==> src/rtl/counter_sequencer_pkg.sv <==
// Shared types and constants for the counter sequencer block.
package counter_seq_pkg;

  localparam int DEFAULT_WIDTH = 4;

  // Sequencer states; IDLE is the reset state.
  typedef enum logic [1:0] {
    IDLE = 2'd0,
    RUN  = 2'd1,
    HOLD = 2'd2
  } state_e;

  // Terminal behaviour captured at start.
  typedef enum logic {
    ONE_SHOT    = 1'b0,
    AUTO_RELOAD = 1'b1
  } mode_e;

endpackage

==> src/rtl/counter_sequencer_if.sv <==
// Control/status bundle between a requester and the counter sequencer.
// Handshake: the requester raises start for one or more cycles; the sequencer
// accepts it only on an edge where it is idle and stop is low, and answers with
// busy one cycle later. Completion is signalled by a single-cycle done pulse;
// stop aborts without done. There is no backpressure on done.
interface counter_sequencer_if #(
  parameter int WIDTH = 4
);
  logic             start;
  logic             stop;
  logic             hold;
  logic             up_down;
  logic             mode;
  logic [WIDTH-1:0] load_value;
  logic [WIDTH-1:0] terminal_value;
  logic [WIDTH-1:0] count;
  logic             busy;
  logic             done;

  modport master (
    output start, stop, hold, up_down, mode, load_value, terminal_value,
    input  count, busy, done
  );

  modport slave (
    input  start, stop, hold, up_down, mode, load_value, terminal_value,
    output count, busy, done
  );
endinterface

==> src/rtl/counter_sequencer_core.sv <==
// Up/down counter datapath: synchronous load beats enable, wraps modulo 2^WIDTH.
module updown_counter_core
  import counter_seq_pkg::*;
#(
  parameter int WIDTH = DEFAULT_WIDTH
) (
  input  logic             clk,
  input  logic             rst,
  input  logic             load,
  input  logic             enable,
  input  logic             up_down,
  input  logic [WIDTH-1:0] load_value,
  output logic [WIDTH-1:0] count
);

  logic [WIDTH-1:0] count_q;
  logic [WIDTH-1:0] count_d;

  // Next count: load first, then a +/-1 step when enabled, else hold.
  always_comb begin
    count_d = count_q;
    if (load) begin
      count_d = load_value;
    end else if (enable) begin
      count_d = up_down ? (count_q + WIDTH'(1)) : (count_q - WIDTH'(1));
    end
  end

  // Count register with asynchronous clear.
  always_ff @(posedge clk or posedge rst) begin
    if (rst) begin
      count_q <= '0;
    end else begin
      count_q <= count_d;
    end
  end

  assign count = count_q;

endmodule

==> src/rtl/counter_sequencer.sv <==
// Sequencer FSM that runs the counter core through load -> count -> terminal,
// with one-shot / auto-reload, hold and abort. Parameters for a sequence are
// latched into shadow registers at start so the bus may change while busy.
module counter_sequencer
  import counter_seq_pkg::*;
#(
  parameter int WIDTH = DEFAULT_WIDTH
) (
  input  logic                clock_signal,
  input  logic                reset_signal,
  counter_sequencer_if.slave  bus,
  output state_e              state_dbg
);

  state_e           state_q, state_d;
  logic             dir_q, dir_d;
  mode_e            mode_q, mode_d;
  logic [WIDTH-1:0] load_sh_q, load_sh_d;
  logic [WIDTH-1:0] term_sh_q, term_sh_d;
  logic             done_q, done_d;
  logic             busy_q, busy_d;

  logic             ctr_load;
  logic             ctr_enable;
  logic [WIDTH-1:0] ctr_load_value;
  logic [WIDTH-1:0] count_w;

  updown_counter_core #(.WIDTH(WIDTH)) u_core (
    .clk        (clock_signal),
    .rst        (reset_signal),
    .load       (ctr_load),
    .enable     (ctr_enable),
    .up_down    (dir_q),
    .load_value (ctr_load_value),
    .count      (count_w)
  );

  // Next state, shadow capture and counter controls.
  always_comb begin
    state_d        = state_q;
    dir_d          = dir_q;
    mode_d         = mode_q;
    load_sh_d      = load_sh_q;
    term_sh_d      = term_sh_q;
    done_d         = 1'b0;
    ctr_load       = 1'b0;
    ctr_enable     = 1'b0;
    ctr_load_value = load_sh_q;

    case (state_q)
      IDLE: begin
        // stop overrides a simultaneous start; nothing is captured then.
        if (bus.start && !bus.stop) begin
          dir_d          = bus.up_down;
          mode_d         = mode_e'(bus.mode);
          load_sh_d      = bus.load_value;
          term_sh_d      = bus.terminal_value;
          ctr_load       = 1'b1;
          ctr_load_value = bus.load_value;
          state_d        = RUN;
        end
      end
      RUN: begin
        if (bus.stop) begin
          state_d = IDLE;
        end else if (count_w == term_sh_q) begin
          // Terminal wins over hold so a sequence never misses its done.
          done_d = 1'b1;
          if (mode_q == AUTO_RELOAD) begin
            ctr_load = 1'b1;
          end else begin
            state_d = IDLE;
          end
        end else if (bus.hold) begin
          state_d = HOLD;
        end else begin
          ctr_enable = 1'b1;
        end
      end
      HOLD: begin
        if (bus.stop) begin
          state_d = IDLE;
        end else if (!bus.hold) begin
          state_d = RUN;
        end
      end
      default: begin
        state_d = IDLE;
      end
    endcase

    busy_d = (state_d != IDLE);
  end

  // State, shadow and status registers.
  always_ff @(posedge clock_signal or posedge reset_signal) begin
    if (reset_signal) begin
      state_q   <= IDLE;
      dir_q     <= 1'b0;
      mode_q    <= ONE_SHOT;
      load_sh_q <= '0;
      term_sh_q <= '0;
      done_q    <= 1'b0;
      busy_q    <= 1'b0;
    end else begin
      state_q   <= state_d;
      dir_q     <= dir_d;
      mode_q    <= mode_d;
      load_sh_q <= load_sh_d;
      term_sh_q <= term_sh_d;
      done_q    <= done_d;
      busy_q    <= busy_d;
    end
  end

  assign bus.count = count_w;
  assign bus.busy  = busy_q;
  assign bus.done  = done_q;
  assign state_dbg = state_q;

endmodule

==> src/flat_wrapper.sv <==
// flat-port wrapper written by rule: the top's interface ports become plain ports
module counter_sequencer_flat import counter_seq_pkg::*;
#(
  parameter int WIDTH = DEFAULT_WIDTH
)
  (clock_signal, reset_signal, state_dbg, bus_start, bus_stop, bus_hold, bus_up_down, bus_mode, bus_load_value, bus_terminal_value, bus_count, bus_busy, bus_done);
  counter_sequencer_if #(.WIDTH(WIDTH)) bus_i ();
  input  logic clock_signal;
  input  logic reset_signal;
  output state_e state_dbg;
  input wire logic [$bits(bus_i.start)-1:0] bus_start;
  input wire logic [$bits(bus_i.stop)-1:0] bus_stop;
  input wire logic [$bits(bus_i.hold)-1:0] bus_hold;
  input wire logic [$bits(bus_i.up_down)-1:0] bus_up_down;
  input wire logic [$bits(bus_i.mode)-1:0] bus_mode;
  input wire logic [$bits(bus_i.load_value)-1:0] bus_load_value;
  input wire logic [$bits(bus_i.terminal_value)-1:0] bus_terminal_value;
  output wire logic [$bits(bus_i.count)-1:0] bus_count;
  output wire logic [$bits(bus_i.busy)-1:0] bus_busy;
  output wire logic [$bits(bus_i.done)-1:0] bus_done;
  assign bus_i.start = bus_start;
  assign bus_i.stop = bus_stop;
  assign bus_i.hold = bus_hold;
  assign bus_i.up_down = bus_up_down;
  assign bus_i.mode = bus_mode;
  assign bus_i.load_value = bus_load_value;
  assign bus_i.terminal_value = bus_terminal_value;
  assign bus_count = bus_i.count;
  assign bus_busy = bus_i.busy;
  assign bus_done = bus_i.done;
  counter_sequencer #(.WIDTH(WIDTH)) u_core (.clock_signal(clock_signal), .reset_signal(reset_signal), .bus(bus_i), .state_dbg(state_dbg));
endmodule
==> config.mk <==
export PLATFORM = ihp-sg13g2
export DESIGN_NAME = counter_sequencer_flat
export DESIGN_NICKNAME = d
export VERILOG_FILES = /design/src/rtl/counter_sequencer_pkg.sv /design/src/rtl/counter_sequencer_if.sv /design/src/rtl/counter_sequencer_core.sv /design/src/rtl/counter_sequencer.sv /design/src/flat_wrapper.sv
export SDC_FILE = /design/constraint.sdc
export NUM_CORES = 1
export LEC_CHECK = 0
export BUFFER_PORTS_ARGS = -buffer_cell sg13g2_buf_2
export CORE_AREA = 18 18 81 84
export CTS_CLUSTER_DIAMETER = 200
export DETAILED_ROUTE_END_ITERATION = 12
export DIE_AREA = 0 0 99 102
export PLACE_DENSITY = 0.65
export SLEW_MARGIN = 5
export SYNTH_ARGS = -nofsm -noshare
export SYNTH_HDL_FRONTEND = slang
export SYNTH_HIERARCHICAL = 1
export SYNTH_SLANG_ARGS = --single-unit
==> constraint.sdc <==
create_clock -name clock_signal -period 1.5 [get_ports clock_signal]
set_input_delay 0.225 -clock clock_signal [delete_from_list [all_inputs] [get_ports clock_signal]]
set_output_delay 0.225 -clock clock_signal [all_outputs]
set_load 0.03 [all_outputs]
=== Word level (Yosys, flattened, before mapping) ===
Index checks and enable logic that the tools add are counted.

* Mux-type cells: 25
* Add/sub/neg operators: 2
* Equal/unequal tests: 3
* Reduce and logical (&&, ||, !) cells: 6

{| class="wikitable"
|+ Operators by type and width
! cell !! number
|-
| $mux W4 || 5
|-
| $mux W2 || 7
|-
| $mux W1 || 11
|-
| $pmux W2 S3 || 1
|-
| $add A4 B1 Y4 const B || 1
|-
| $eq A4 B4 Y1 || 1
|-
| $reduce_bool A2 Y1 || 2
|-
| $sub A4 B1 Y4 const B || 1
|-
| $eq A2 B1 Y1 const B || 1
|-
| $eq A2 B2 Y1 const B || 1
|-
| $logic_not A2 Y1 || 1
|-
| $pmux W1 S2 || 1
|-
| $reduce_and A2 Y1 || 1
|-
| $logic_and A1 B1 Y1 || 1
|-
| $logic_not A1 Y1 || 1
|}

* Register bits: 18
* Logic and storage cells: 44

=== Depth between registers and ports, before layout ===
Gate-level depths: netlist (run 1).

* Depth in word-level cells: 6
* Depth in mapped cells: 7
* Mapped depth without buffers: 7

=== By module ===
Netlist (run 1), hierarchy kept.

{| class="wikitable"
|+ By module, submodules not included
! module !! cells an instance !! area an instance (um^2) !! sequential area each (um^2) !! instances
|-
| counter_sequencer || 53 || 1143.1 || 685.8 || 1
|-
| updown_counter_core || 23 || 426.4 || 196.0 || 1
|}

=== Worst setup path after synthesis (run 1) ===
OpenSTA, ideal clock, no wires.

* Path type: reg-to-reg
* From: reg u_core.u_core.count_q[0], in the netlist u_core/u_core/count[0]
* To: reg u_core.u_core.count_q[2], in the netlist u_core/u_core/count[2]
* Library setup time: 0.122 ns
* Arrival: 1.235 ns
* Path slack: 0.143 ns
* Required time: 1.378 ns
* Buffers on the path: 0
* Period minus slack after synthesis: 1.357 ns
* Stages on the path, launching flop included: 5
* Cells stage by stage: dfrbpq_1 > xnor2_1 > nand4_1 > o21ai_1 > mux2_1

* Cells in the longest elaborated chain, start to end: 5
* Elaborated cells between the ends (all ways): 13

{| class="wikitable"
|+ Ends and longest elaborated chain
! item !! line !! text
|-
| start: declaration || counter_sequencer_core.sv:16 || <nowiki>logic [WIDTH-1:0] count_q;</nowiki>
|-
| start signal: assignment || counter_sequencer_core.sv:34 || <nowiki>count_q <= count_d;</nowiki>
|-
| $eq A4 B4 Y1 * || counter_sequencer.sv:66 || <nowiki>end else if (count_w == term_sh_q) begin</nowiki>
|-
| $mux W1 * || counter_sequencer.sv:66 ||
|-
| $mux W1 * || counter_sequencer.sv:64 || <nowiki>if (bus.stop) begin</nowiki>
|-
| $pmux W1 S2 * || counter_sequencer.sv:50 || <nowiki>case (state_q)</nowiki>
|-
| via u_core.ctr_load || counter_sequencer.sv:23 || <nowiki>logic ctr_load;</nowiki>
|-
| $mux W4 or $reduce_bool A2 Y1 (tied branches) || -- ||
|}

Mark *: on every way through the listed nets, which the timed path passes. The rest lies on a longest branch. The select of a mux whose other input is x is not followed.
A chain may end at the register's enable or synchronous reset.

=== Worst setup path in the final report (run 1) ===
Ends and elaborated chain as after synthesis.

==> metrics.txt, run 1 <==
status finished clean; Slew Viols, Final 0; Fin Clk Skew 0.00495 ns; non-filler instance count after layout 107; initial core utilization 39.1%; cell count after synthesis 76; critical path endpoint category flop; max-cap violations 0; leading area contributor after synthesis dfrbpq_1; syn avg cell area 20.7 µm²; Worst-path clk slew 0.06 ns; initial antenna violation count 0; total congestion overflow 0; Chip Height 102 µm; Hold Path Class input port to flop; CP max FO 8; Clock Latency Late Sink 0.19 ns; root buf cell buf_2; Yosys warnings 5; post-synth top area share 56.2%; first-pass GRT wire length 4670 µm; Post-DRT Antenna Nets 0; hpwl dp 2210 µm; wire per inst 26.4 µm; n_diodes 0; Syn Nets 91; Pwr per Cell Area 792 nW/µm²; Tmin final 1.29 ns; H-tree depth 2; Synth cell types 19; share of cells above drive strength 1 26.2%; TNS Setup 0 ns; WS Path Type flop to flop; Mapped Area 1570 µm²; Req. time, crit path 1.57 ns; DRC 0; via count 602; # fillers 240; PostCTS Resize Cnt 0; Die ar. 10,100 µm²; top cells by area, synth dfrbpq_1 (56%), mux2_1 (15%), xnor2_1 (7.4%); actual slew at the worst max-slew pin 0.315 ns; I/O Buffers 22; crit start category flop; initial drt markers 55; Worst R2R Start u_core/u_core/count[0]$_DFFE_PP0P_; final core occ 45.9%; CP Data Arrival Time 1.37 ns; DR pass1 iterations 4; n_taps 0; gpl congestion 0.490; fin crit share 86.1%; die width 99 µm; DR vias/cell 5.63; hold slack final 0.212 ns; WL final 2820 µm; maximum vdd drop 0.00348 V; area delta synth->final 17.2%; RSZ-0062 raised after global routing false; # rows 17; CTS Buffer Depth 2; endpoints failing hold 0; max-fanout violation count 0; sequential fraction of the synthesis area 56.2%; power consumption 1.46 mW; Hold-fix buffers, CTS 0; nets@finish 122; largest net degree at the start of global routing 9; Placed Instances 100; post-synthesis register bit count 18; vias in the first global route 696; final setup fails 0; Fmax achieved 774 MHz; Core ar. 4010 µm²; Slew headroom 87.4%; hold_sp bus_hold; CTS sink count 18; Leak 145 nW; CTS tree done; Top-Level Pins 23; Global Route Usage Sum 4.40%; CTS buffer count 5; Setup crit start u_core/u_core/count[0]$_DFFE_PP0P_; postcts setup bufs 0
[cells by family after synthesis]
| family | synth area share [%] |
|---|---|
| simple gates | 12.8 |
| flops | 56.2 |
| mux | 15.0 |
| compound gates | 5.78 |
| xor+xnor | 8.32 |
| buf+inv | 1.85 |
[cells in the final DEF (no fill, tap or decap), types with 3 or more instances in the layout]
master / synthesis / routed
buf_2: 0 / 27
dfrbpq_1: 18 / 18
mux2_1: 13 / 13
o21ai_1: 9 / 9
xnor2_1: 8 / 8
inv_1: 4 / 6
nand2_1: 5 / 5
nor2_1: 4 / 4
buf_1: 1 / 3
[through the flow]
stage                     area, µm²  setup slack, ns
after floorplan                1570            0.143
after global routing           1840           0.0459
after global placement         1780            0.229
after detailed placement       1780            0.181
after CTS                      1840            0.191
final                          1840            0.208
[Yosys cell counts]
cell	count
a21oi_1	1
nor2_1	4
dfrbpq_1	18
nand4_1	1
and4_1	1
nor2b_1	2
o21ai_1	9
nand3_1	1
xnor2_1	8
nand2b_1	2
xor2_1	1
nor4_2	1
and3_1	1
inv_1	4
nor3_1	2
nand3b_1	1
nand2_1	5
mux2_1	13
buf_1	1
[final cells by class]
class	count	area, µm²	share of cell area, %
Clock buffer	5	45.4	2.47
Clock inverter	2	10.9	0.592
Inverter	4	21.8	1.18
Multi-Input combinational cell	53	659	35.8
Sequential cell	18	882	47.9
Timing Repair Buffer	25	221	12.0
[state kept, by name, summed over array words and instances (netlist names)]
signal,cells
u_core/bus.busy,1
u_core/bus.done,1
u_core/dir_q,1
u_core/load_sh_q,4
u_core/mode_q,1
u_core/state_dbg,2
u_core/term_sh_q,4
u_core/u_core/count,4
[critical path: stages, from the launching register on]
cell and delay (ns):
dfrbpq_1 0.30, xnor2_1 0.14, nand4_1 0.19, o21ai_1 0.32, mux2_1 0.23
[layer usage]
layer | GRT usage [%] | vias up | wire length (µm)
Metal5 | 0 | - | 0
Metal4 | 0 | 0 | 0
Metal3 | 7.13 | 0 | 1320
Metal2 | 10.8 | 266 | 1500
Metal1 | - | 336 | -
[worst paths after layout]
kind                       depth (start not counted)  slack [ns]                                 end
max in group asynchronous                          3        0.79       u_core/load_sh_q[2]$_DFF_PP0_
min                                                3        0.21       u_core/state_dbg[1]$_DFF_PP0_
min in group asynchronous                          2        0.31  u_core/u_core/count[1]$_DFFE_PP0P_
max                                                4        0.21  u_core/u_core/count[2]$_DFFE_PP0P_
max reg2reg                                        4        0.21  u_core/u_core/count[2]$_DFFE_PP0P_
min reg2reg                                        1        0.33       u_core/load_sh_q[3]$_DFF_PP0_
[power by group]
part,total [mW],switching [mW],internal (mW)
logic,0.358,0.176,0.182
registers,0.922,0.0975,0.824
clock network,0.177,0.106,0.0702
total,1.46,0.379,1.08
No activity file was read; power rests on OpenSTA's default activity.
==> run 2, diff against run 1 <==
--- a/config.mk
+++ b/config.mk
@@ -5,12 +5,14 @@
 export SDC_FILE = /design/constraint.sdc
 export NUM_CORES = 1
 export LEC_CHECK = 0
+export ABC_AREA = 1
 export BUFFER_PORTS_ARGS = -buffer_cell sg13g2_buf_2
 export CORE_AREA = 18 18 81 84
 export CTS_CLUSTER_DIAMETER = 200
 export DETAILED_ROUTE_END_ITERATION = 12
 export DIE_AREA = 0 0 99 102
-export PLACE_DENSITY = 0.65
+export HOLD_SLACK_MARGIN = 0.1
+export PLACE_DENSITY = 0.68
 export SLEW_MARGIN = 5
 export SYNTH_ARGS = -nofsm -noshare
 export SYNTH_HDL_FRONTEND = slang
==> run 2 against run 1 <==
Compared with the run above: global-route usage shrank 0.14 points; flip-flop and latch count is the same; utilization grew 2.8 points; register-to-register slack gained 0.03 ns; sequential power grew 2.6%; clock skew grew 0.0027 ns; clock power shrank 3%; wire length grew 0.39%; non-clock buffer count is the same; via count grew 12%; synthesized cell count grew 22%; largest cell class unchanged; largest power group unchanged.
==> metrics.txt, run 2 <==
nets@finish 139 (+14%); share of cells above drive strength 1 31.5% (+5.3 points); actual slew at the worst max-slew pin 0.220 ns (-0.0952 ns); status finished clean; critical path endpoint category flop; RSZ-0062 raised after global routing false; CTS tree done; CTS sink count 18 (unchanged); crit start category flop; Die ar. 10,100 µm² (unchanged); initial drt markers 47 (-15%); via count 672 (+12%); postcts setup bufs 0 (unchanged); initial antenna violation count 0 (unchanged); top cells by area, synth dfrbpq_1 (52%), mux2_1 (11%), nand2_1 (5.2%); Clock Latency Late Sink 0.19 ns (about the same); DRC 0 (unchanged); most instantiated cells after synthesis dfrbpq_1 (18), nand2_1 (12), inv_1 (11); gpl congestion 0.507 (+3.4%); post-synthesis register bit count 18 (unchanged); initial core utilization 42.1% (+2.9 points); Slew headroom 91.2% (+3.8 points); n_diodes 0 (unchanged); WS Path Type flop to flop; final setup fails 0 (unchanged); wire per inst 22.9 µm (-13%); max-fanout violation count 0 (unchanged); fin crit share 83.9% (-2.2 points); Tmin final 1.26 ns (-0.0327 ns); leading area contributor after synthesis dfrbpq_1; CTS Buffer Depth 2 (unchanged); Top-Level Pins 23 (unchanged); CP Data Arrival Time 1.33 ns (-0.04 ns); critical-path cell list xnor2_1 -> nand2_1 -> nor3_2 -> a21oi_1 -> inv_1 -> nor2_1 -> a22oi_1 -> nand2_1; cell count after synthesis 93 (+22%); die width 99 µm (unchanged); endpoints failing hold 0 (unchanged); Chip Height 102 µm (unchanged); Global Route Usage Sum 4.27% (-0.14 points); total congestion overflow 0 (unchanged); CTS buffer count 5 (unchanged); hpwl dp 2290 µm (+3.6%); cell family with most CP delay simple AND/OR/NAND/NOR gates; post-synth top area share 52.3% (-3.9 points); area delta synth->final 15.6%; Worst-path clk slew 0.05 ns (about the same); Fin Clk Skew 0.00769 ns (+0.00274 ns); max-cap violations 0 (unchanged); syn avg cell area 18.1 µm² (-12%); main flop type after synthesis dfrbpq_1; Slew Viols, Final 0 (unchanged); vias in the first global route 745 (+7.0%); Hold-fix buffers, CTS 0 (unchanged); Syn Nets 108 (+19%); CP max stage delay 0.31 ns (about the same); Hold Path Class input port to flop; largest net degree at the start of global routing 9 (unchanged); leading cell type in the layout, fill and taps excluded buf_2; CP max FO 7 (-1); first-pass GRT wire length 4560 µm (-2.5%); power consumption 1.64 mW (+12%); Pwr per Cell Area 840 nW/µm² (+6.1%); # fillers 257 (+7.1%); Leak 136 nW (-6.7%); DR pass1 iterations 4 (unchanged); most common cell in the synthesized netlist dfrbpq_1; maximum vdd drop 0.00657 V (+89%); WL final 2830 µm (+0.39%); # rows 17 (unchanged); Req. time, crit path 1.57 ns (about the same); sequential fraction of the synthesis area 52.3% (-3.9 points); crit path max-delay cell type dfrbpq_1; Yosys warnings 5 (unchanged); I/O Buffers 22 (unchanged); Fmax achieved 794 MHz (+2.6%); Core ar. 4010 µm² (unchanged); TNS Setup 0 ns (unchanged); DR vias/cell 5.42 (-3.7%); Buf+Inv Stages, Crit Path 1 (+1); root buf cell buf_2; PostCTS Resize Cnt 0 (unchanged); Mapped Area 1690 µm² (+7.5%); n_taps 0 (unchanged); Post-DRT Antenna Nets 0 (unchanged); Synth cell types 22 (+3); H-tree depth 2 (unchanged); commonest non-fill, non-tap cells in the layout buf_2 (27), dfrbpq_1 (18), inv_1 (13), nand2_1 (12), mux2_1 (10); most used cell, CP nand2_1
[run 2: changes by cell type after synthesis, moves of 5 or more]
cell / previous run / this run
inv_1: 4 / 11
nand2_1: 5 / 12
o21ai_1: 9 / 2
nand2_2: 0 / 5
[run 2: cells by family (layout without fill, tap and decap cells)]
logic type,after synthesis,after routing,share of synthesized area (%)
AOI/OAI and AO/OA,7,7,4.40
muxes,10,10,10.8
xor gates and xnor gates,10,10,8.60
buffers and inverters,13,44,5.05
DFF,18,18,52.3
and+or+nand+nor,35,35,18.9
[run 2: final timing paths]
path / slack [ns] / to / from / depth (start not counted)
setup reg to reg: 0.24 / u_core/u_core/count[3]$_DFFE_PP0P_ / u_core/u_core/count[0]$_DFFE_PP0P_ / 8
max in group asynchronous: 0.80 / u_core/mode_q$_DFFE_PP0P_ / reset_signal / 3
min in group asynchronous: 0.32 / u_core/u_core/count[2]$_DFFE_PP0P_ / reset_signal / 2
hold reg to reg: 0.33 / u_core/mode_q$_DFFE_PP0P_ / u_core/mode_q$_DFFE_PP0P_ / 1
hold / removal: 0.22 / u_core/state_dbg[1]$_DFF_PP0_ / bus_hold / 3
setup / recovery: 0.24 / u_core/u_core/count[3]$_DFFE_PP0P_ / u_core/u_core/count[0]$_DFFE_PP0P_ / 8
[run 2: cell type report]
cell class / count / area, µm² / area share, %
clock buffers: 5 / 45.4 / 2.33
inverters: 12 / 70.8 / 3.63
clock inverters: 2 / 10.9 / 0.558
multi-input cells: 62 / 720 / 36.9
flip-flops and latches: 18 / 882 / 45.2
repair buffers: 25 / 221 / 11.3
[run 2: worst register-to-register path: stages (launching register included)]
cell and delay, ns:
dfrbpq_1 0.31, xnor2_1 0.14, nand2_1 0.07, nor3_2 0.10
a21oi_1 0.11, inv_1 0.13, nor2_1 0.12, a22oi_1 0.11
nand2_1 0.06
[run 2: metal layers]
layer / vias up / wire, µm / global-route usage (%)
Metal1: 373 / - / -
Metal3: 6 / 1300 / 7.10
Metal4: 0 / 31 / 0
Metal5: - / 0 / 0
Metal2: 293 / 1500 / 10.2
[run 2: power by group]
part | switching, mW | internal, mW
clock network | 0.101 | 0.0701
registers | 0.106 | 0.841
logic | 0.270 | 0.251
total | 0.477 | 1.16
[run 2: metrics by stage]
step | instances | hold slack, ns | instance area (µm²) | setup WS, ns | utilization (%)
6_report | 124 | 0.215 | 1950 | 0.241 | 48.6
3_3_place_gp | 117 | 0.319 | 1890 | 0.320 | 47.2
3_5_place_dp | 117 | 0.316 | 1890 | 0.255 | 47.2
5_1_grt | 124 | 0.206 | 1950 | 0.114 | 48.6
4_1_cts | 124 | 0.207 | 1950 | 0.240 | 48.6
2_1_floorplan | 93 | 0.300 | 1690 | 0.339 | -
==> run 3, diff against run 2 <==
==> constraint.sdc (replaced) <==
create_clock -name clock_signal -period 1.3 [get_ports clock_signal]
set_input_delay 0.195 -clock clock_signal [delete_from_list [all_inputs] [get_ports clock_signal]]
set_output_delay 0.195 -clock clock_signal [all_outputs]
set_load 0.03 [all_outputs]
==> run 3 against run 2 <==
Compared with the run above: non-clock buffer count is 1 higher; largest cell class unchanged; critical endpoint unchanged; critical path type unchanged; largest power group unchanged; first-iteration DRC count is 19% higher; sequential power is 15% higher.
==> metrics.txt, run 3 (same netlist as run 2, synthesis figures left out) <==
status finished clean; Hold-fix buffers, CTS 0 (unchanged); Hold Path Class input port to flop; final core occ 49.0% (+0.36 points); gpl congestion 0.504 (-0.63%); non-filler instance count after layout 125 (+0.81%); WS Path Type flop to flop; R2R setup slack 0.15 ns (-0.09 ns); largest net degree at the start of global routing 9 (unchanged); total congestion overflow 0 (unchanged); Worst-path clk slew 0.05 ns (about the same); Slew headroom 91.8% (+0.62 points); Global Route Usage Sum 4.43% (+0.17 points); I/O Buffers 22 (unchanged); RSZ-0062 raised after global routing false; Register-to-Register Path Depth 8 (unchanged); DR vias/cell 5.54 (+2.2%); pre-CTS setup slack 0.0758 ns (-0.179 ns); final setup fails 0 (unchanged); Metal3 WL 1350 µm (+4.0%); share of cells above drive strength 1 34.4% (+2.9 points); Core ar. 4010 µm² (unchanged); crit start category flop; DR pass1 iterations 4 (unchanged); fin crit share 88.6% (+4.7 points); hpwl dp 2290 µm (about the same); # rows 17 (unchanged); nets@finish 140 (+0.72%); hold_sp bus_hold; WL final 2930 µm (+3.2%); Pwr per Cell Area 973 nW/µm² (+16%); Clock Latency Late Sink 0.19 ns (about the same); first-pass GRT wire length 4670 µm (+2.5%); critical path endpoint category flop; Metal2 Wirelength 1530 µm (+2.0%); actual slew at the worst max-slew pin 0.205 ns (-0.0156 ns); most used cell, CP nand2_1; leading cell type in the layout, fill and taps excluded buf_2; CP Data Arrival Time 1.23 ns (-0.10 ns); max-fanout violation count 0 (unchanged); via count 692 (+3.0%); vias in the first global route 741 (-0.54%); Top-Level Pins 23 (unchanged); Req. time, crit path 1.38 ns (-0.19 ns); die width 99 µm (unchanged); initial drt markers 56 (+19%); Worst R2R Start u_core/u_core/count[2]$_DFFE_PP0P_; CTS tree done; Post-DRT Antenna Nets 0 (unchanged); critical-path cell list xnor2_1 -> nand2_1 -> nor3_2 -> a21oi_1 -> inv_2 -> nor2_1 -> a22oi_1 -> nand2_1; TNS Setup 0 ns (unchanged); Hold Path Depth 3 (unchanged); H-tree depth 2 (unchanged); Die ar. 10,100 µm² (unchanged); initial antenna violation count 0 (unchanged); max-cap violations 0 (unchanged); CTS sink count 18 (unchanged); initial core utilization 42.1% (unchanged); PnR worst setup slack 0.148 ns (-0.0929 ns); crit path max-delay cell type dfrbpq_1; Placed Instances 118 (+0.85%); n_diodes 0 (unchanged); commonest non-fill, non-tap cells in the layout buf_2 (28), dfrbpq_1 (16), inv_1 (12), nand2_1 (12), mux2_1 (10); n_taps 0 (unchanged); Fmax achieved 868 MHz (+9.3%); root buf cell buf_2; WHS Endpoint u_core/state_dbg[1]$_DFF_PP0_; routed wl Metal4 41 µm (+32%); Fin Clk Skew 0.00322 ns (-0.00447 ns); CTS buffer count 5 (unchanged); endpoints failing hold 0 (unchanged); area delta synth->final 16.5%; Slew Viols, Final 0 (unchanged); Chip Height 102 µm (unchanged); # fillers 244 (-5.1%); CP max FO 6 (-1); Tmin final 1.15 ns (-0.107 ns); wire per inst 23.4 µm (+2.4%); CP max stage delay 0.27 ns (-0.04 ns); DRC 0 (unchanged); Leak 137 nW (+1.2%); CTS Buffer Depth 2 (unchanged); maximum vdd drop 0.00501 V (-24%); Reg-to-Reg End u_core/u_core/count[3]$_DFFE_PP0P_
-- run 3: stage by stage --
step / instance area, µm² / power (mW) / hold slack [ns]
after CTS: 1960 / 1.91 / 0.165
after floorplan: 1690 / 1.54 / 0.291
after detailed placement: 1900 / 1.71 / 0.318
after global routing: 1970 / 2.03 / 0.146
after global placement: 1900 / 1.69 / 0.319
final: 1970 / 1.91 / 0.172
-- run 3: final cells by class --
class / count / area (µm²) / area share, %
inverters: 12 / 72.6 / 3.69
flip-flops and latches: 18 / 885 / 45.1
clock inverters: 2 / 10.9 / 0.554
repair buffers: 26 / 230 / 11.7
multi-input cells: 62 / 720 / 36.7
clock buffers: 5 / 45.4 / 2.31
-- run 3: worst max-delay path, delay by kind of cell (launching register included) --
| family | cells | cell delay (ns) |
|---|---|---|
| AOI/OAI and AO/OA | 2 | 0.22 |
| xor gates and xnor gates | 1 | 0.13 |
| buffers and inverters | 1 | 0.09 |
| DFF | 1 | 0.27 |
| and+or+nand+nor | 4 | 0.32 |
-- run 3: power by group --
group | internal (mW) | total, mW | switching (mW)
Sequential | 0.976 | 1.09 | 0.114
Combinational | 0.294 | 0.622 | 0.328
Clock | 0.0808 | 0.199 | 0.118
Total | 1.35 | 1.91 | 0.560
-- run 3: repair_timing --
item | CTS | global route
endpoints found under the setup margin | 0 | 4
gates resized for setup | 0 | 3
setup buffers | 0 | 0
hold endpoints to repair | 0 | 0
-- run 3: how the worst max path moves through the flow --
stage	start	endpoint	slack, ns	cells after the start
after floorplan	u_core/u_core/count[0]$_DFFE_PP0P_	u_core/u_core/count[3]$_DFFE_PP0P_	0.14	8
after global placement	u_core/u_core/count[0]$_DFFE_PP0P_	u_core/u_core/count[2]$_DFFE_PP0P_	0.16	8
after detailed placement	u_core/u_core/count[0]$_DFFE_PP0P_	u_core/u_core/count[3]$_DFFE_PP0P_	0.08	8
after CTS	u_core/u_core/count[0]$_DFFE_PP0P_	u_core/u_core/count[3]$_DFFE_PP0P_	0.06	8
after global routing	u_core/u_core/count[2]$_DFFE_PP0P_	u_core/u_core/count[3]$_DFFE_PP0P_	0.02	8
final	u_core/u_core/count[2]$_DFFE_PP0P_	u_core/u_core/count[3]$_DFFE_PP0P_	0.15	8
-- run 3: routing by layer --
metal   up-vias  share of wire, %  GRT usage (%)
Metal3       16                46           7.02
Metal4        0               1.4              0
Metal5        -                 0              0
Metal1      373                 -              -
Metal2      303                52           11.1
